The PDK used here is IHP SG13G2 with a modified .lib file: the timing, capacitance and power values were changed, while the .lef, .gds and wire RC files are unchanged. All results below are for the modified .lib, and differ from what the original PDK gives.

--- src/rtl/alu_pkg.sv ---
// Shared definitions for the pipelined add/subtract unit: op encodings,
// flag bundle and the slice-width helper.
package alu_pkg;

    typedef enum logic [1:0] {
        OP_ADD = 2'b00,
        OP_SUB = 2'b01,
        OP_ADC = 2'b10,
        OP_SBC = 2'b11
    } alu_op_t;

    typedef struct packed {
        logic carry;
        logic overflow;
        logic zero;
        logic negative;
    } alu_flags_t;

    // Every slice is this wide except the last, which takes the remainder.
    function automatic int slice_width(input int width, input int stages);
        return (width + stages - 1) / stages;
    endfunction

endpackage

--- src/rtl/addsub_slice.sv ---
// Combinational SW-bit adder slice with carry in/out and a tap of the carry
// into its MSB, used to form signed overflow in the top slice.
module addsub_slice #(
    parameter int SW = 3
) (
    input  logic [SW-1:0] a,
    input  logic [SW-1:0] b,
    input  logic          c_in,
    output logic [SW-1:0] sum,
    output logic          c_out,
    output logic          c_msb
);

    logic [SW:0] full;

    always_comb begin
        full  = {1'b0, a} + {1'b0, b} + {{SW{1'b0}}, c_in};
        sum   = full[SW-1:0];
        c_out = full[SW];
        c_msb = a[SW-1] ^ b[SW-1] ^ full[SW-1];
    end

endmodule

--- src/rtl/alu_addsub_pipe.sv ---
// Pipelined add/subtract unit: carry chain split into STAGES registered slices,
// valid/ready on both sides with a global stall. Define ALU_ADDSUB_SAT_EN for sat_mode.
module alu_addsub_pipe
    import alu_pkg::*;
#(
    parameter int WIDTH  = 5,
    parameter int STAGES = 2
) (
    input  logic             clk,
    input  logic             rst_n,
    input  logic             in_valid,
    output logic             in_ready,
    input  logic [1:0]       op,
    input  logic [WIDTH-1:0] operand_a,
    input  logic [WIDTH-1:0] operand_b,
    input  logic             cin,
`ifdef ALU_ADDSUB_SAT_EN
    input  logic             sat_mode,
`endif
    output logic             out_valid,
    input  logic             out_ready,
    output logic [WIDTH-1:0] result,
    output logic             carry_out,
    output logic             overflow,
    output logic             zero,
    output logic             negative
);

    localparam int SW = slice_width(WIDTH, STAGES);
    localparam int LW = WIDTH - (STAGES - 1) * SW;
    localparam int NI = (STAGES > 1) ? STAGES - 1 : 1;
    localparam int L  = STAGES - 1;
    localparam logic [WIDTH-1:0] SAT_POS = {1'b0, {(WIDTH-1){1'b1}}};
    localparam logic [WIDTH-1:0] SAT_NEG = {1'b1, {(WIDTH-1){1'b0}}};

    if (STAGES < 1 || STAGES > WIDTH) begin : g_bad_stages
        $error("alu_addsub_pipe: STAGES must be within 1..WIDTH");
    end
    if (LW < 1) begin : g_bad_split
        $error("alu_addsub_pipe: WIDTH/STAGES leaves no bits for the last slice");
    end

    // Per-stage slice inputs (skewed operands, partial result, carry, control)
    logic [WIDTH-1:0] a_s   [STAGES];
    logic [WIDTH-1:0] b_s   [STAGES];
    logic [WIDTH-1:0] acc_s [STAGES];
    logic             c_s   [STAGES];
    logic             v_s   [STAGES];
    logic             sat_s [STAGES];
    logic [WIDTH-1:0] acc_o [STAGES];
    logic             co_o  [STAGES];
    logic             cm_o  [STAGES];

    logic [WIDTH-1:0] a_q [NI], a_d [NI];
    logic [WIDTH-1:0] b_q [NI], b_d [NI];
    logic [WIDTH-1:0] acc_q [NI], acc_d [NI];
    logic             c_q [NI], c_d [NI];
    logic             v_q [NI], v_d [NI];
    logic             sat_q [NI], sat_d [NI];

    logic             out_valid_q, out_valid_d;
    logic [WIDTH-1:0] result_q, result_d;
    alu_flags_t       flags_q, flags_d;

    logic             stall;
    logic             c0;
    logic             sat_in;
    logic [WIDTH-1:0] b_in;
    logic [WIDTH-1:0] res_f;
    logic             ovf_f;
    alu_flags_t       flags_f;

`ifdef ALU_ADDSUB_SAT_EN
    assign sat_in = sat_mode;
`else
    assign sat_in = 1'b0;
`endif

    // Subtraction is A + ~B + c0
    always_comb begin
        c0   = 1'b0;
        b_in = operand_b;
        case (alu_op_t'(op))
            OP_ADD: c0 = 1'b0;
            OP_SUB: begin c0 = 1'b1; b_in = ~operand_b; end
            OP_ADC: c0 = cin;
            OP_SBC: begin c0 = cin;  b_in = ~operand_b; end
            default: c0 = 1'b0;
        endcase
    end

    always_comb begin
        a_s[0]   = operand_a;
        b_s[0]   = b_in;
        acc_s[0] = '0;
        c_s[0]   = c0;
        v_s[0]   = in_valid;
        sat_s[0] = sat_in;
        for (int k = 1; k < STAGES; k++) begin
            a_s[k]   = a_q[k-1];
            b_s[k]   = b_q[k-1];
            acc_s[k] = acc_q[k-1];
            c_s[k]   = c_q[k-1];
            v_s[k]   = v_q[k-1];
            sat_s[k] = sat_q[k-1];
        end
    end

    for (genvar k = 0; k < STAGES; k++) begin : g_slice
        localparam int LO  = k * SW;
        localparam int SWK = (k == STAGES - 1) ? LW : SW;
        logic [SWK-1:0]   sum_w;
        logic             co_w;
        logic             cm_w;
        logic [WIDTH-1:0] merged;

        addsub_slice #(.SW(SWK)) u_slice (
            .a     (a_s[k][LO +: SWK]),
            .b     (b_s[k][LO +: SWK]),
            .c_in  (c_s[k]),
            .sum   (sum_w),
            .c_out (co_w),
            .c_msb (cm_w)
        );

        always_comb begin
            merged            = acc_s[k];
            merged[LO +: SWK] = sum_w;
        end

        assign acc_o[k] = merged;
        assign co_o[k]  = co_w;
        assign cm_o[k]  = cm_w;
    end

    // Final stage: flags from the complete result, optional clamp
    always_comb begin
        ovf_f = co_o[L] ^ cm_o[L];
        res_f = acc_o[L];
        if (sat_s[L] && ovf_f) begin
            res_f = acc_o[L][WIDTH-1] ? SAT_POS : SAT_NEG;
        end
        flags_f.carry    = co_o[L];
        flags_f.overflow = ovf_f;
        flags_f.zero     = (res_f == '0);
        flags_f.negative = res_f[WIDTH-1];
    end

    always_comb begin
        stall       = out_valid_q && !out_ready;
        a_d         = a_q;
        b_d         = b_q;
        acc_d       = acc_q;
        c_d         = c_q;
        v_d         = v_q;
        sat_d       = sat_q;
        out_valid_d = out_valid_q;
        result_d    = result_q;
        flags_d     = flags_q;
        if (!stall) begin
            for (int k = 0; k < STAGES - 1; k++) begin
                a_d[k]   = a_s[k];
                b_d[k]   = b_s[k];
                acc_d[k] = acc_o[k];
                c_d[k]   = co_o[k];
                v_d[k]   = v_s[k];
                sat_d[k] = sat_s[k];
            end
            out_valid_d = v_s[L];
            if (v_s[L]) begin
                result_d = res_f;
                flags_d  = flags_f;
            end
        end
    end

    always_ff @(posedge clk or negedge rst_n) begin
        if (!rst_n) begin
            for (int k = 0; k < NI; k++) begin
                a_q[k]   <= '0;
                b_q[k]   <= '0;
                acc_q[k] <= '0;
                c_q[k]   <= 1'b0;
                v_q[k]   <= 1'b0;
                sat_q[k] <= 1'b0;
            end
            out_valid_q <= 1'b0;
            result_q    <= '0;
            flags_q     <= '0;
        end else begin
            a_q         <= a_d;
            b_q         <= b_d;
            acc_q       <= acc_d;
            c_q         <= c_d;
            v_q         <= v_d;
            sat_q       <= sat_d;
            out_valid_q <= out_valid_d;
            result_q    <= result_d;
            flags_q     <= flags_d;
        end
    end

    assign in_ready  = !stall;
    assign out_valid = out_valid_q;
    assign result    = result_q;
    assign carry_out = flags_q.carry;
    assign overflow  = flags_q.overflow;
    assign zero      = flags_q.zero;
    assign negative  = flags_q.negative;

endmodule

--- config.mk ---
export PLATFORM = ihp-sg13g2
export DESIGN_NAME = alu_addsub_pipe
export DESIGN_NICKNAME = d
export VERILOG_FILES = /design/src/rtl/alu_pkg.sv /design/src/rtl/addsub_slice.sv /design/src/rtl/alu_addsub_pipe.sv
export SDC_FILE = /design/constraint.sdc
export NUM_CORES = 1
export LEC_CHECK = 0
export BUFFER_PORTS_ARGS = -buffer_cell sg13g2_buf_2
export CAP_MARGIN = 20
export CORE_AREA = 18 18 81 84
export DETAILED_ROUTE_END_ITERATION = 8
export DIE_AREA = 0 0 99 102
export GPL_ROUTABILITY_DRIVEN = 0
export LIB_FILES = /design/modified/sg13g2_stdcell_typ_1p20V_25C.lib
export PLACE_DENSITY = 0.76
export SLEW_MARGIN = 10
export SYNTH_ARGS = -nofsm -noshare
export SYNTH_HDL_FRONTEND = slang
export SYNTH_SLANG_ARGS = --single-unit
export TNS_END_PERCENT = 20
--- constraint.sdc ---
create_clock -name clk -period 1.55 [get_ports clk]
set_input_delay 0 -clock clk [delete_from_list [all_inputs] [get_ports clk]]
set_output_delay 0 -clock clk [all_outputs]
set_load 0.03 [all_outputs]
--- ihp-sg13g2_excerpts/config.mk ---
# Excerpt of ihp-sg13g2/config.mk
# A value set with ?= is a default, which the design's own settings replace.
export DONT_USE_CELLS += \
sg13g2_lgcp_1 \
sg13g2_sighold \
sg13g2_slgcp_1 \
sg13g2_dfrbp_2
export IO_PLACER_V ?= Metal2
export IO_PLACER_H ?= Metal3
export MIN_ROUTING_LAYER    ?= Metal2
export MAX_ROUTING_LAYER    ?= Metal5
--- ihp-sg13g2_excerpts/tech.lef ---
# Excerpt of ihp-sg13g2/lef/sg13g2_tech.lef
LAYER Metal1
  TYPE ROUTING ;
  DIRECTION HORIZONTAL ;
  PITCH 0.42 ;
  WIDTH 0.16 ;
END Metal1
LAYER Metal2
  TYPE ROUTING ;
  DIRECTION VERTICAL ;
  PITCH 0.48 ;
  WIDTH 0.20 ;
END Metal2
LAYER Metal3
  TYPE ROUTING ;
  DIRECTION HORIZONTAL ;
  PITCH 0.42 ;
  WIDTH 0.20 ;
END Metal3
LAYER Metal4
  TYPE ROUTING ;
  DIRECTION VERTICAL ;
  PITCH 0.48 ;
  WIDTH 0.20 ;
END Metal4
LAYER Metal5
  TYPE ROUTING ;
  DIRECTION HORIZONTAL ;
  PITCH 0.42 ;
  WIDTH 0.20 ;
END Metal5
# Excerpt of ihp-sg13g2/lef/sg13g2_stdcell.lef
SITE CoreSite
  CLASS CORE ;
  SIZE 0.48 BY 3.78 ;
END CoreSite
--- ihp-sg13g2_excerpts/setRC.tcl ---
# Excerpt of ihp-sg13g2/setRC.tcl
# kohm/um and pF/um, for estimates until the routed wires are extracted.
set_layer_rc -layer Metal2 -resistance 2.53519E-03 -capacitance 1.69121E-04
set_layer_rc -layer Metal3 -resistance 1.54329E-03 -capacitance 1.82832E-04
set_layer_rc -layer Metal4 -resistance 6.31424E-04 -capacitance 1.66454E-04
set_layer_rc -layer Metal5 -resistance 6.84051E-04 -capacitance 8.57431E-05
set_wire_rc -signal -resistance 2.07259E-03 -capacitance 1.73072E-04
set_wire_rc -clock -resistance 2.48603E-03 -capacitance 1.44812E-04
--- ihp-sg13g2_excerpts/modified/cells.lib ---
/* modified .lib (not the original values) */
/* An excerpt, not the whole library; the values are the modified ones that the flow read. Cells:
   for some kinds of gate, the type with the most instances after synthesis of the first run. Some
   cells of the worst setup path after layout of the first run are included. Delay tables are given
   for some arcs of that path, cut to the rows and columns near its slews and loads. Where several
   tables fit an arc's edges, the slowest sets its delay; tables that set no delay on this path are
   left out. The other tables are samples, cut to their first index points. Other cells, attributes
   and tables are omitted. */
/* /design/modified/sg13g2_stdcell_typ_1p20V_25C.lib (modified) */
library (sg13g2_stdcell_typ_1p20V_25C) {
  delay_model : table_lookup;
  capacitive_load_unit (1,pf);
  leakage_power_unit : "1pW";
  time_unit : "1ns";
  voltage_unit : "1V";
  input_threshold_pct_fall : 50;
  input_threshold_pct_rise : 50;
  nom_voltage : 1.2;
  output_threshold_pct_fall : 50;
  output_threshold_pct_rise : 50;
  slew_lower_threshold_pct_fall : 20;
  slew_lower_threshold_pct_rise : 20;
  slew_upper_threshold_pct_fall : 80;
  slew_upper_threshold_pct_rise : 80;
  power_lut_template (POWER_7x7ds1) {
    variable_1 : input_transition_time;
    variable_2 : total_output_net_capacitance;
  }
  lu_table_template (TIMING_DELAY_7x7ds1) {
    variable_1 : input_net_transition;
    variable_2 : total_output_net_capacitance;
  }
  power_lut_template (passive_POWER_7x1ds1) {
    variable_1 : input_transition_time;
  }
  cell (sg13g2_a21o_1) {
    area : 12.7008;
    pin (X) {
      direction : "output";
      function : "((A1*A2)+B1)";
      timing () {
        related_pin : "B1";
        timing_sense : positive_unate;
        timing_type : combinational;
        when : "(A1 * !A2)";
        cell_fall (TIMING_DELAY_7x7ds1) {
          index_1 ("0.0186, 0.0966, 0.174");
          index_2 ("0.001, 0.0234");
          values ( \
            "0.0594925, 0.102137", \
            "0.080883, 0.123773", \
            "0.0964643, 0.140357" \
          );
        }
      }
    }
    pin (A1) {
      direction : "input";
      capacitance : 0.00250017;
    }
    pin (A2) {
      direction : "input";
      capacitance : 0.00258275;
    }
    pin (B1) {
      direction : "input";
      capacitance : 0.0024211;
    }
  }
  cell (sg13g2_a21oi_1) {
    area : 9.072;
    cell_leakage_power : 41.2117;
    pin (Y) {
      direction : "output";
      function : "!((A1*A2)+B1)";
    }
    pin (A1) {
      direction : "input";
      capacitance : 0.00277281;
    }
    pin (A2) {
      direction : "input";
      capacitance : 0.00280553;
    }
    pin (B1) {
      direction : "input";
      capacitance : 0.00264803;
    }
  }
  cell (sg13g2_and4_1) {
    area : 14.5152;
    cell_leakage_power : 59.2445;
    pin (X) {
      direction : "output";
      function : "(A*B*C*D)";
      timing () {
        related_pin : "A";
        timing_sense : positive_unate;
        timing_type : combinational;
        cell_rise (TIMING_DELAY_7x7ds1) {
          index_1 ("0.0186, 0.0966");
          index_2 ("0.001, 0.0234");
          values ( \
            "0.0921642, 0.159286", \
            "0.116527, 0.184205" \
          );
        }
      }
    }
    pin (A) {
      direction : "input";
      capacitance : 0.00229868;
    }
    pin (B) {
      direction : "input";
      capacitance : 0.00242092;
    }
    pin (C) {
      direction : "input";
      capacitance : 0.00241645;
    }
    pin (D) {
      direction : "input";
      capacitance : 0.00242418;
    }
  }
  cell (sg13g2_buf_1) {
    area : 7.2576;
    pin (X) {
      direction : "output";
      function : "A";
      timing () {
        related_pin : "A";
        timing_sense : positive_unate;
        timing_type : combinational;
        cell_rise (TIMING_DELAY_7x7ds1) {
          index_1 ("0.0186, 0.0966, 0.174");
          index_2 ("0.0234, 0.039, 0.0648");
          values ( \
            "0.104937, 0.144591, 0.210045", \
            "0.135797, 0.175516, 0.240868", \
            "0.155409, 0.195052, 0.260514" \
          );
        }
      }
    }
    pin (A) {
      direction : "input";
      capacitance : 0.00230866;
    }
  }
  cell (sg13g2_buf_2) {
    area : 9.072;
    cell_leakage_power : 107.112;
    pin (X) {
      direction : "output";
      function : "A";
    }
    pin (A) {
      direction : "input";
      capacitance : 0.00267165;
    }
  }
  cell (sg13g2_dfrbpq_1) {
    area : 48.9888;
    cell_leakage_power : 357.361;
    pin (Q) {
      direction : "output";
      function : "IQ";
      timing () {
        related_pin : "CLK";
        timing_sense : non_unate;
        timing_type : rising_edge;
        cell_rise (TIMING_DELAY_7x7ds1) {
          index_1 ("0.0186, 0.0966, 0.174");
          index_2 ("0.001, 0.0234");
          values ( \
            "0.139118, 0.197185", \
            "0.172556, 0.231135", \
            "0.195401, 0.253873" \
          );
        }
      }
    }
    pin (CLK) {
      direction : "input";
      capacitance : 0.00276968;
      internal_power () {
        rise_power (passive_POWER_7x1ds1) {
          index_1 ("0.0186, 0.0966");
          values ( \
            "0.0101631, 0.00980766" \
          );
        }
      }
    }
    pin (D) {
      direction : "input";
      capacitance : 0.00141962;
    }
    pin (RESET_B) {
      direction : "input";
      capacitance : 0.00508666;
    }
    ff (IQ,IQN) {
      clear : "RESET_B'";
      clocked_on : "CLK";
      next_state : "D";
    }
  }
  cell (sg13g2_inv_1) {
    area : 5.4432;
    cell_leakage_power : 38.432;
    pin (Y) {
      direction : "output";
      function : "!(A)";
      timing () {
        related_pin : "A";
        timing_sense : negative_unate;
        timing_type : combinational;
        cell_fall (TIMING_DELAY_7x7ds1) {
          index_1 ("0.0186, 0.0966, 0.174");
          index_2 ("0.001, 0.0234, 0.039");
          values ( \
            "0.0139187, 0.0505037, 0.0746256", \
            "0.0277789, 0.082495, 0.108837", \
            "0.0352848, 0.106326, 0.13732" \
          );
        }
      }
    }
    pin (A) {
      direction : "input";
      capacitance : 0.00217926;
    }
  }
  cell (sg13g2_mux2_1) {
    area : 18.144;
    cell_leakage_power : 155.194;
    pin (X) {
      direction : "output";
      function : "(!S*A0)+(S*A1)";
      timing () {
        related_pin : "A0";
        timing_sense : positive_unate;
        timing_type : combinational;
        cell_rise (TIMING_DELAY_7x7ds1) {
          index_1 ("0.0186, 0.0966, 0.174");
          index_2 ("0.001, 0.0234");
          values ( \
            "0.0427694, 0.0810001", \
            "0.0619949, 0.100406", \
            "0.0750777, 0.113972" \
          );
        }
      }
      internal_power () {
        related_pin : "S";
        rise_power (POWER_7x7ds1) {
          index_1 ("0.0186, 0.0966");
          index_2 ("0.001, 0.0234, 0.039");
          values ( \
            "0.00780602, 0.00813334, 0.00815699", \
            "0.00772747, 0.00803819, 0.00808841" \
          );
        }
      }
    }
    pin (A0) {
      direction : "input";
      capacitance : 0.00222444;
    }
    pin (A1) {
      direction : "input";
      capacitance : 0.00230769;
    }
    pin (S) {
      direction : "input";
      capacitance : 0.00404025;
    }
  }
  cell (sg13g2_nand2_1) {
    area : 7.2576;
    cell_leakage_power : 51.9972;
    pin (Y) {
      direction : "output";
      function : "!(A*B)";
      timing () {
        related_pin : "B";
        timing_sense : negative_unate;
        timing_type : combinational;
        cell_rise (TIMING_DELAY_7x7ds1) {
          index_1 ("0.0186, 0.0966");
          index_2 ("0.001, 0.0234, 0.039");
          values ( \
            "0.0206537, 0.0703849, 0.104158", \
            "0.0407445, 0.104109, 0.13885" \
          );
        }
      }
    }
    pin (A) {
      direction : "input";
      capacitance : 0.00219331;
    }
    pin (B) {
      direction : "input";
      capacitance : 0.00226337;
    }
  }
  cell (sg13g2_nor2_1) {
    area : 7.2576;
    cell_leakage_power : 37.3156;
    pin (Y) {
      direction : "output";
      function : "!(A+B)";
    }
    pin (A) {
      direction : "input";
      capacitance : 0.00252376;
    }
    pin (B) {
      direction : "input";
      capacitance : 0.00242282;
    }
  }
  cell (sg13g2_nor3_1) {
    area : 9.072;
    pin (Y) {
      direction : "output";
      function : "!(A+B+C)";
      timing () {
        related_pin : "B";
        timing_sense : negative_unate;
        timing_type : combinational;
        cell_fall (TIMING_DELAY_7x7ds1) {
          index_1 ("0.0966, 0.174");
          index_2 ("0.001, 0.0234");
          values ( \
            "0.0333182, 0.074049", \
            "0.0428316, 0.095223" \
          );
        }
      }
    }
    pin (A) {
      direction : "input";
      capacitance : 0.00249911;
    }
    pin (B) {
      direction : "input";
      capacitance : 0.00250848;
    }
    pin (C) {
      direction : "input";
      capacitance : 0.00240597;
    }
  }
  cell (sg13g2_o21ai_1) {
    area : 9.072;
    cell_leakage_power : 49.3896;
    pin (Y) {
      direction : "output";
      function : "!((A1+A2)*B1)";
      timing () {
        related_pin : "A1";
        timing_sense : negative_unate;
        timing_type : combinational;
        cell_rise (TIMING_DELAY_7x7ds1) {
          index_1 ("0.0186, 0.0966");
          index_2 ("0.001, 0.0234, 0.039");
          values ( \
            "0.0661731, 0.221391, 0.327674", \
            "0.0943948, 0.253472, 0.360035" \
          );
        }
      }
    }
    pin (A1) {
      direction : "input";
      capacitance : 0.00252866;
    }
    pin (A2) {
      direction : "input";
      capacitance : 0.00250545;
    }
    pin (B1) {
      direction : "input";
      capacitance : 0.00240722;
    }
  }
  cell (sg13g2_or4_1) {
    area : 14.5152;
    cell_leakage_power : 50.8847;
    pin (X) {
      direction : "output";
      function : "(A+B+C+D)";
      timing () {
        related_pin : "A";
        timing_sense : positive_unate;
        timing_type : combinational;
        cell_rise (TIMING_DELAY_7x7ds1) {
          index_1 ("0.0186, 0.0966, 0.174");
          index_2 ("0.001, 0.0234, 0.039");
          values ( \
            "0.04053, 0.0823146, 0.108826", \
            "0.066378, 0.108071, 0.134591", \
            "0.0842394, 0.126673, 0.153097" \
          );
        }
      }
    }
    pin (A) {
      direction : "input";
      capacitance : 0.00230319;
    }
    pin (B) {
      direction : "input";
      capacitance : 0.00222246;
    }
    pin (C) {
      direction : "input";
      capacitance : 0.00219331;
    }
    pin (D) {
      direction : "input";
      capacitance : 0.00212024;
    }
  }
  cell (sg13g2_xnor2_1) {
    area : 14.5152;
    cell_leakage_power : 144.128;
    pin (Y) {
      direction : "output";
      function : "!(A^B)";
      timing () {
        related_pin : "A";
        timing_sense : non_unate;
        timing_type : combinational;
        cell_rise (TIMING_DELAY_7x7ds1) {
          index_1 ("0.0186, 0.0966");
          index_2 ("0.001, 0.0234, 0.039");
          values ( \
            "0.041885, 0.14354, 0.212787", \
            "0.0630921, 0.168309, 0.237837" \
          );
        }
      }
      internal_power () {
        related_pin : "B";
        rise_power (POWER_7x7ds1) {
          index_1 ("0.0186, 0.0966, 0.174");
          index_2 ("0.001, 0.0234");
          values ( \
            "0.00755693, 0.00752552", \
            "0.0072366, 0.00738636", \
            "0.0072419, 0.00739961" \
          );
        }
      }
    }
    pin (A) {
      direction : "input";
      capacitance : 0.00477852;
    }
    pin (B) {
      direction : "input";
      capacitance : 0.00432506;
    }
  }
}
Results with the modified .lib:
After elaboration in Yosys (flattened, before gate mapping). Index checks and enable logic that the tools add are counted.

Equality and inequality tests: 3. Reduce and logical (&&, ||, !) cells: 8. Add/subtract/negate cells: 4. Multiplexer cells: 2. Bitwise gates (word level): 5.

Operators with widths (number): 5-bit logical NOT (1); 5-bit two-way mux (1); 5-bit inverter (1); 3-bit by 3-bit adder with 4-bit output (1); 4-bit by 1-bit adder with 4-bit output (1); 2-bit == test (second input constant) (2); 2-bit OR reduction (2); 2-bit by 2-bit adder with 3-bit output (1); 3-bit by 1-bit adder with 3-bit output (1); 1-bit case mux with 3 select lines (1); 1-bit bitwise XOR (3); 2-bit by 1-bit == test with 1-bit output (second input constant) (1); 1-bit logical NOT (2); 2-bit logical NOT (1); 2-bit AND reduction (1); 1-bit logical AND (1); 1-bit inverter (1).

Bits in registers: 25. Output and inout port bits: 11.

Depth between registers and ports, before layout. Gate-level depths: netlist of the first run.

Depth after elaboration: 5. Mapped depth: 7. Depth with buffers taken out: 6.

Modules after synthesis. From an unflattened synthesis of the first run, not the netlist that was laid out.

Cells, all modules: 79. Area total of the unflattened synthesis: 1691.0 um2.

Modules (own cells, without submodules): alu_addsub_pipe (area each 1378.9 um2, instances 1, seq. area each 881.8 um2, cells an instance 51); addsub_slice (g_slice[0].u_slice) (area each 190.5 um2, instances 1, seq. area each 0.0 um2, cells an instance 18); addsub_slice (g_slice[1].u_slice) (area each 121.6 um2, instances 1, seq. area each 0.0 um2, cells an instance 10).

Worst setup path before layout of the first run. No wires, ideal clock.

Path type: register to register. Start point: register out_valid_q, in the netlist out_valid. End point: register result_q[4], in the netlist result[4]. Period minus slack after synthesis: 775 ps. Data arrival time: 671 ps. Setup slack: 775 ps. Buffers on the path: 1. Stages on the path, launching flop included: 6. Data required time: 1446 ps. Path through: dfrbpq_1 -> nor2b_1 -> inv_1 -> nand2_1 -> buf_2 -> mux2_1.

Longest elaborated chain between the ends: 3.

RTL lines: from (decl) (RTL line alu_addsub_pipe.sv:61) `logic out_valid_q, out_valid_d;`; from (signal assigned) (RTL line alu_addsub_pipe.sv:197) `out_valid_q <= out_valid_d;`; 1-bit logical AND (RTL line alu_addsub_pipe.sv:150) `stall = out_valid_q && !out_ready;`; 1-bit inverter (no line); 2-bit AND reduction (no line); to (signal assigned) (RTL line alu_addsub_pipe.sv:198) `result_q <= result_d;`; to (decl) (RTL line alu_addsub_pipe.sv:62) `logic [WIDTH-1:0] result_q, result_d;`.

Every way passes these cells. A chain may end at the register's enable or synchronous reset.

Worst setup path in the final report of the first run.
Start point: register out_valid_q, in the netlist out_valid. End point: register flags_q, in the netlist zero.

Longest elaborated chain between the ends: 3.

RTL lines: 1-bit logical AND (RTL line alu_addsub_pipe.sv:150); 1-bit inverter (no line); 2-bit AND reduction (no line); to (signal assigned) (RTL line alu_addsub_pipe.sv:199) `flags_q <= flags_d;`; to (decl) (RTL line alu_addsub_pipe.sv:63) `alu_flags_t flags_q, flags_d;`.

Every way passes these cells.

Use of the excerpt's cells after synthesis of the first run.
Instances and area: dfrbpq_1 (number 18, total area 881.8 um2); o21ai_1 (number 13, total area 117.9 um2); nand2_1 (number 12, total area 87.1 um2); xnor2_1 (number 11, total area 159.7 um2); a21oi_1 (number 9, total area 81.6 um2); mux2_1 (number 8, total area 145.2 um2); nor2_1 (number 7, total area 50.8 um2); inv_1 (number 7, total area 38.1 um2); a21o_1 (number 3, total area 38.1 um2); buf_2 (number 2, total area 18.1 um2); nor3_1 (number 2, total area 18.1 um2); buf_1 (number 2, total area 14.5 um2); and4_1 (number 1, total area 14.5 um2); or4_1 (number 1, total area 14.5 um2); types not in the excerpt (10) (number 22, total area 248.5 um2); all cells (number 118, total area 1928.6 um2).

Worst setup path after layout of the first run, arc by arc. With extracted wires. A load is pins plus wire; the timer also models wire resistance, so a delay can differ from the table's value at that load.

Path type: register to register. Launch clock arrival: 0.1667 ns.

Arc by arc: dfrbpq_1 (pins CLK -> Q, edges rise -> rise, input wire delay 0.0000 ns, input transition 0.0512 ns, load 0.0059 pF, cell delay 0.1659 ns, arrival at the output 0.3326 ns); nor2b_1 (pins B_N -> Y, edges rise -> rise, input wire delay 0.0000 ns, input transition 0.0309 ns, load 0.0210 pF, cell delay 0.1164 ns, arrival at the output 0.4490 ns); inv_1 (pins A -> Y, edges rise -> fall, input wire delay 0.0001 ns, input transition 0.1112 ns, load 0.0308 pF, cell delay 0.0997 ns, arrival at the output 0.5489 ns); nand2_1 (pins B -> Y, edges fall -> rise, input wire delay 0.0001 ns, input transition 0.0780 ns, load 0.0197 pF, cell delay 0.0859 ns, arrival at the output 0.6348 ns); buf_1 (pins A -> X, edges rise -> rise, input wire delay 0.0003 ns, input transition 0.0770 ns, load 0.0350 pF, cell delay 0.1572 ns, arrival at the output 0.7923 ns); nor3_1 (pins B -> Y, edges rise -> fall, input wire delay 0.0003 ns, input transition 0.1346 ns, load 0.0037 pF, cell delay 0.0435 ns, arrival at the output 0.8360 ns); a21o_1 (pins B1 -> X, edges fall -> fall, input wire delay 0.0000 ns, input transition 0.0272 ns, load 0.0057 pF, cell delay 0.0709 ns, arrival at the output 0.9069 ns).

Data arrival time: 0.9070 ns. Data required time: 1.6206 ns. Setup slack: 0.7136 ns.

Results with the modified .lib:
==> results of run 1 <==
[final cells by class]
cell class                 count  area (um2)  share of cell area, %
clock buffer                   7       63.50                  2.743
inverter                       7       38.10                  1.646
multi-input combinational     88       952.6                  41.14
sequential                    18       881.8                  38.09
timing repair buffer          38       379.2                  16.38
[where the power goes]
group / total [W] / switching, W / internal (W)
registers: 0.000764 / 0.0000451 / 0.000719
clock network: 0.000145 / 0.0000996 / 0.0000452
logic: 0.000324 / 0.000207 / 0.000117
total: 0.00123 / 0.000352 / 0.000880
[stage by stage]
step | setup WS, ps | cell area (um2) | utilization (%)
floorplan | 774.9 | 1929 | -
global placement | 743.4 | 2154 | 53.71
detailed placement | 721.6 | 2154 | 53.71
CTS | 705.9 | 2315 | 57.74
global route | 601.8 | 2315 | 57.74
finish | 713.6 | 2315 | 57.74
[final timing paths]
path                       startpoint         to  slack (ps)  depth (start not counted)
hold reg to reg             result[3]  result[3]         240                          1
max in group asynchronous       rst_n  result[2]         950                          3
setup reg to reg            out_valid       zero         710                          6
min in group asynchronous       rst_n  result[4]         330                          2
setup / recovery            out_valid       zero         710                          6
hold / removal              out_ready     b_q[3]          10                          4
[cells in the mapped netlist]
cell	instances
dfrbpq_1	18
and4_1	1
buf_1	2
nor2b_1	4
inv_1	7
a21oi_1	9
nor2_1	7
nand4_1	1
a221oi_1	1
xnor2_1	11
o21ai_1	13
a22oi_1	3
buf_2	2
mux2_1	8
nor3_1	2
nand3_1	4
a21o_1	3
or2_2	1
xor2_1	3
buf_8	1
nand2_1	12
nand2b_1	3
nand3b_1	1
or4_1	1
[cells by family (layout without fill, tap and decap cells)]
logic type | count (synthesis) | in the layout | synth area share [%]
simple gates | 37 | 37 | 16.56
compound gates | 29 | 29 | 14.76
flops | 18 | 18 | 45.72
xor+xnor | 14 | 14 | 10.54
buf+inv | 12 | 52 | 4.892
mux | 8 | 8 | 7.526
[layer usage]
metal | up-vias | track usage, %
Metal3 | 18 | 7.581
Metal1 | 496 | -
Metal2 | 386 | 13.07
Metal4 | 0 | 0.09403
Metal5 | - | 0
[registers in the layout (all words and copies together) (netlist names)]
name / flops
v_q: 1
carry_out: 1
zero: 1
c_q: 1
a_q: 2
overflow: 1
result: 5
b_q: 2
acc_q: 3
out_valid: 1
[critical path: cells and delay by family, from the launching register on]
kind	cells	cell delay (ps)
buffers and inverters	2	260
DFF	1	170
and+or+nand+nor	3	250
AOI/OAI and AO/OA	1	70
[repair_timing]
action                    4_1_cts  5_1_grt
hold endpoints to repair        7        0
resized for setup               0        0
hold buffers                    6        0
==> impl_metrics.toml, run 1 <==
[logic_synthesis]
synth-seq-cells = 18
avgSynthCellArea_um2 = 16.34
synth_nets = 135
ys_seq_area_share_pct = 45.72
yosysWarnings = 1
ys_types = 24
syn-cell-area_um2 = 1929
synthCells = 118
yosys.area.top_type_share_pct = 45.72
synthTopCellsByArea = "dfrbpq_1 (46%), xnor2_1 (8.3%), mux2_1 (7.5%)"
synth_top_area_cell = "dfrbpq_1"

[outcome]
status = "completed"

[timing]
worstMarginPinSlew_ps = 259.4
drv_fanout = 0
rsz0062_at_grt = "no"
hold_viol_final = 0
hold_ws_ps = 10.89
min_period_over_period_pct = 53.96
fin_worst_skew_ps = 5.130
setup_viol = 0
setup_tns_ps = 0
drv_slew = 0
max_freq_mhz = 1196
period_minus_slack_ps = 836.4
max_slew_margin_pct = 89.65

[finish]
syn2layout_area_growth_pct = 20.04
nets = 175
drive_gt1_share_pct = 22.15
layout_common_cells = "buf_2 (34), dfrbpq_1 (18), o21ai_1 (13)"
n_antenna_cell = 0
layoutNonFillerInstCount = 158
layout_commonest_cell = "buf_2"
fill_cells = 231

[setup_path]
crit_chain = "nor2b_1, inv_1, nand2_1, buf_1, nor3_1, a21o_1"
arrival_ps = 910
criticalPathCategory = "flop to flop"
slowest_stage = "dfrbpq_1"
slowest_delay_ps = 170
crit_required_ps = 1620
cp_max_fo = 8
startpoint_type = "flop"
critPathCaptureType = "flop"

[floorplanning]
die_h_um = 102
n_tap_cell = 0
core_um2 = 4010
initial_core_util_pct = 48.10
die_x_um = 99
die_area_um2 = 10100
num_rows = 17
ioPinCount = 28

[power_and_ir_drop]
p_leak_nw = 59.16
max-vdd-ir-drop_v = 0.003368
pwr_density_cell_nw_per_um2 = 532.4
power_w = 0.001233

[placement]
io_buffers = 27
dp_hpwl_mm = 2.762
dp.cells = 145

[drt]
drc = 0
ant_nets = 0
num_vias = 900
dr.max_layer_used = "Metal4"
firstDrtPassIters = 4
wl_metal2_mm = 1.919
route.metal4.wl_um = 70
routed_wl_mm = 3.340
avgViaCountPerCell = 5.696
drt-wirelength-per-cell_um = 21.14
wl_metal3_mm = 1.350
drt_iter0_markers = 50

[global_routing]
gr-total-overflow = 0
grt_usage_pct = 5.048
antenna_found_initial = 0
grt_pass1_wl_mm = 5.652
grt_max_degree = 9
grt_pass1_vias = 971

[clock_tree]
root_buffer = "buf_2"
cts_num_sinks = 18
cts_buffers = 5
cts.repair_timing.setup_buffer_count = 0
clock_latency_ps = 170
clockBufferDepth = 2
cts_tree = "built"
clkTransAtPathRegs_ps = 50
htreeDepth = 2

[hold_path]
holdCritPathClass = "input pin to flop"

[job]
drv.max_cap_violation_count = 0
Power figures use the tool's default switching activity.
==> run 2, diff against run 1 <==
clock period = 0.8 ns   (was 1.55 ns; I/O delays follow)
Results with the modified .lib:
==> run 2 against run 1 <==
Core utilization grew 0.45 points. Sequential share of layout area decreased by 0.30 points. Critical path depth stayed put. Clock power up 93%. Combinational power up 94%. Die area unchanged. Highest routed layer unchanged.
==> impl_metrics.toml, run 2 (synthesis results as in run 1) <==
[placement]
placed_area_um2 = 2172
io_buffers = 27
dp_hpwl_mm = 2.678
place_ws_ps = 1.185

[drt]
routed_wl_mm = 3.383
drt-wirelength-per-cell_um = 21.14
drc = 0
avgViaCountPerCell = 5.700
firstDrtPassIters = 4
ant_nets = 0
drt_iter0_markers = 39
num_vias = 912

[finish]
n_antenna_cell = 0
layout_commonest_cell = "buf_2"
largest_reg_flops = 5
layout_common_cells = "buf_2 (36), dfrbpq_1 (18), o21ai_1 (13)"
design_area_um2 = 2333
nets = 177
drive_gt1_share_pct = 23.13
syn2layout_area_growth_pct = 20.98

[setup_path]
cp_top_family = "simple AND/OR/NAND/NOR gates"
critPathCapture = "zero"
crit_required_ps = 870
cp_max_fo = 8
crit_chain = "nor2b_1, inv_1, nand2_1, buf_2, nor3_1, a21o_1"
crit_buf_inv = 2
arrival_ps = 760
cp.depth = 6
startpoint_type = "flop"
r2r-start = "out_valid"
rr_endpoint = "zero"
critPathCaptureType = "flop"
reg2reg_slack_ps = 110
slowest_stage = "dfrbpq_1"
critPathLaunch = "out_valid"
r2r_cells = 6
slowest_delay_ps = 170
criticalPathCategory = "flop to flop"

[job]
drv.max_cap_violation_count = 0

[timing]
max_freq_mhz = 1447
fin_worst_skew_ps = 4.153
max_slew_margin_pct = 88.67
period_minus_slack_ps = 691.0
setup_tns_ps = 0
min_period_over_period_pct = 86.38
hold_viol_final = 0
hold_ws_ps = 10.87
rsz0062_at_grt = "no"
worstMarginPinSlew_ps = 284.0
drv_slew = 0
drv_fanout = 0
setup_ws_ps = 109.0
setup_viol = 0

[floorplanning]
die_h_um = 102
die_x_um = 99
die_area_um2 = 10100
initial_core_util_pct = 48.10
ioPinCount = 28
core_um2 = 4010
n_tap_cell = 0
num_rows = 17

[global_routing]
grt_pass1_wl_mm = 5.443
gr-total-overflow = 0
grt_max_degree = 9
grt_pass1_vias = 913
antenna_found_initial = 0
grt_usage_pct = 4.871

[power_and_ir_drop]
max-vdd-ir-drop_v = 0.003668
p_leak_nw = 59.93
pwr_density_cell_nw_per_um2 = 1023
power_w = 0.002387

[clock_tree]
clkTransAtPathRegs_ps = 50
cts.repair_timing.setup_buffer_count = 0
clock_latency_ps = 170
cts_buffers = 5
cts_tree = "built"
root_buffer = "buf_2"
clockBufferDepth = 2
cts_num_sinks = 18
htreeDepth = 2

[outcome]
status = "completed"

[hold_path]
holdCritPathClass = "input pin to flop"
## run 2: final cells by class
type | instances | area (um2)
Sequential cell | 18 | 881.8
Inverter | 7 | 38.10
Timing Repair Buffer | 40 | 397.4
Multi-Input combinational cell | 88 | 952.6
Clock buffer | 7 | 63.50
Fill cell | 221 | 1677
## run 2: how the worst min path moves through the flow
stage                       startpoint  endpoint  slack (ps)  depth (start not counted)
final                     operand_b[2]       c_q          10                          4
after global routing      operand_b[2]       c_q         0.4                          4
after detailed placement  operand_a[3]    a_q[3]         140                          2
after CTS                 operand_b[2]       c_q           4                          4
after global placement    operand_a[3]    a_q[3]         140                          2
after floorplan           operand_a[3]    a_q[3]          80                          1
## run 2: what timing repair did
action	4_1_cts	5_1_grt
hold endpoints to repair	6	1
resized for setup	0	0
hold buffers	5	1
endpoints found under the setup margin	0	0
## run 2: power breakdown
group          switching, W  internal (W)
Sequential        0.0000850       0.00139
Clock              0.000192     0.0000875
Combinational      0.000401      0.000229
Total              0.000678       0.00171
## run 2: through the flow
| stage | instances | util [%] |
|---|---|---|
| 6_report | 160 | 58.19 |
| 5_1_grt | 160 | 58.19 |
| 4_1_cts | 159 | 57.78 |
| 3_5_place_dp | 147 | 54.16 |
| 3_3_place_gp | 147 | 54.16 |
| 2_1_floorplan | 118 | - |
## run 2: worst reg2reg max path, stage by stage (launching register included)
cell and delay [ps]:
dfrbpq_1 170, nor2b_1 50, inv_1 40, nand2_1 90
buf_2 130, nor3_1 70, a21o_1 50
## run 2: metal layers
| layer | vias to the layer above | global-route usage (%) | wire [um] |
|---|---|---|---|
| Metal5 | - | 0 | 0 |
| Metal2 | 394 | 13.26 | 1992 |
| Metal4 | 0 | 0 | 36 |
| Metal3 | 19 | 6.875 | 1354 |
| Metal1 | 499 | - | - |
==> run 3, diff against run 2 <==
CORE_AREA = 24 24 87 90   (was 18 18 81 84)
DIE_AREA = 0 0 111 114   (was 0 0 99 102)
Results with the modified .lib:
==> run 3 against run 2 <==
Sequential power hardly changed. Combinational power hardly changed. Largest power group unchanged. Largest cell class unchanged. Count of clock-buffer cells in the layout stayed put. Clock skew is 1.8 ps higher. Via count stayed put. Power is 0.31% lower. Die area is 25% higher. Worst hold slack worse by 4.9 ps. Register-to-register slack hardly changed.
==> impl_metrics.toml, run 3 (synthesis results as in run 1) <==
[outcome]
status = "completed"

[floorplanning]
num_rows = 16
ioPinCount = 28
die_h_um = 114
initial_core_util_pct = 50.72
die_area_um2 = 12650
n_tap_cell = 0
core_um2 = 3803
die_x_um = 111

[global_routing]
grt_pass1_vias = 906
grt_max_degree = 9
gr-total-overflow = 0
grt_pass1_wl_mm = 5.428
grt_usage_pct = 3.969
antenna_found_initial = 0

[power_and_ir_drop]
clkPwrFrac_pct = 11.4
comb_power_share_pct = 26.4
max-vdd-ir-drop_v = 0.005467
pwr_density_cell_nw_per_um2 = 1028
p_leak_nw = 54.41
swShare_pct = 28.27
intPower_w = 0.001707
netSwitchingPower_w = 0.0006725
seqPwrFrac_pct = 62.2

[drt]
ant_nets = 0
drt-wirelength-per-cell_um = 21.92
route.metal4.wl_um = 86
drc = 0
num_vias = 912
avgViaCountPerCell = 5.736
drt_iter0_markers = 79
wl_metal2_mm = 1.985
wl_metal3_mm = 1.414
routed_wl_mm = 3.486
firstDrtPassIters = 4

[timing]
worstMarginPinSlew_ps = 261.7
drv_fanout = 0
fin_worst_skew_ps = 5.977
hold_viol_final = 0
max_freq_mhz = 1454
period_minus_slack_ps = 687.7
setup_viol = 0
min_period_over_period_pct = 85.97
rsz0062_at_grt = "no"
max_slew_margin_pct = 89.56
drv_slew = 0
setup_tns_ps = 0

[clock_tree]
cts.repair_timing.setup_buffer_count = 0
ctsHoldBuffers = 5
cts_num_sinks = 18
clkTransAtPathRegs_ps = 50
root_buffer = "buf_2"
cts_buffers = 5
cts-resized-gates = 0
clock_latency_ps = 160
cts_tree = "built"
clockBufferDepth = 2
htreeDepth = 2

[finish]
nets = 176
n_antenna_cell = 0
seqCellArea_um2 = 881.8
multi_input_area_um2 = 952.6
largest_reg_flops = 5
syn2layout_area_growth_pct = 19.94
layout_common_cells = "buf_2 (34), dfrbpq_1 (18), o21ai_1 (13)"
utilization_pct = 60.83
drive_gt1_share_pct = 22.01
layout_commonest_cell = "buf_2"
fill_cells = 204

[setup_path]
cp_max_fo = 8
criticalPathCategory = "flop to flop"
crit_required_ps = 850
critPathCaptureType = "flop"
startpoint_type = "flop"
arrival_ps = 740

[hold_path]
holdCritPathClass = "input pin to flop"

[job]
drv.max_cap_violation_count = 0

[placement]
io_buffers = 27
dp_hpwl_mm = 2.888
[run 3: through the flow]
stage	hold slack, ps	power [W]	setup WS, ps	area (um2)	std cells
floorplan	82.58	0.001918	24.85	1929	118
global placement	137.1	0.002102	53.63	2168	147
detailed placement	137.2	0.002130	10.84	2168	147
CTS	1.094	0.002409	107.1	2313	159
global route	0.8636	0.002522	39.41	2313	159
finish	6.013	0.002379	112.3	2313	159
[run 3: path summary, 6_finish.rpt]
kind	start	end	slack [ps]	cells after the start
worst max-delay path	out_valid	result[2]	110	5
worst min-delay path	operand_b[3]	b_q[3]	6	3
worst max register to register	out_valid	result[2]	110	5
worst min register to register	result[3]	result[3]	240	1
max in group asynchronous	rst_n	carry_out	200	3
min in group asynchronous	rst_n	result[4]	340	2
[run 3: cell type report]
| cell class | count | share of cell area, % |
|---|---|---|
| clock buffer | 7 | 2.745 |
| inverter | 7 | 1.647 |
| multi-input combinational | 88 | 41.18 |
| timing repair buffer | 39 | 16.31 |
| sequential | 18 | 38.12 |
[run 3: worst max-delay path, stage by stage (launching register included)]
cell	delay [ps]
dfrbpq_1	160
nor2b_1	40
inv_1	30
nand2_1	130
buf_1	130
o21ai_1	80
[run 3: layer usage]
layer | up-vias | track usage [%] | part of all wire [%]
Metal5 | - | 0 | 0
Metal4 | 0 | 0 | 2.5
Metal3 | 22 | 5.854 | 41
Metal2 | 392 | 10.68 | 57
Metal1 | 498 | - | -
[run 3: power by group through the flow]
stage          registers (W)  clock network (W)  logic, W
2_1_floorplan        0.00162                  0  0.000299
3_3_place_gp         0.00149                  0  0.000615
3_5_place_dp         0.00150                  0  0.000632
4_1_cts              0.00148           0.000284  0.000642
5_1_grt              0.00151           0.000313  0.000701
6_report             0.00148           0.000272  0.000629
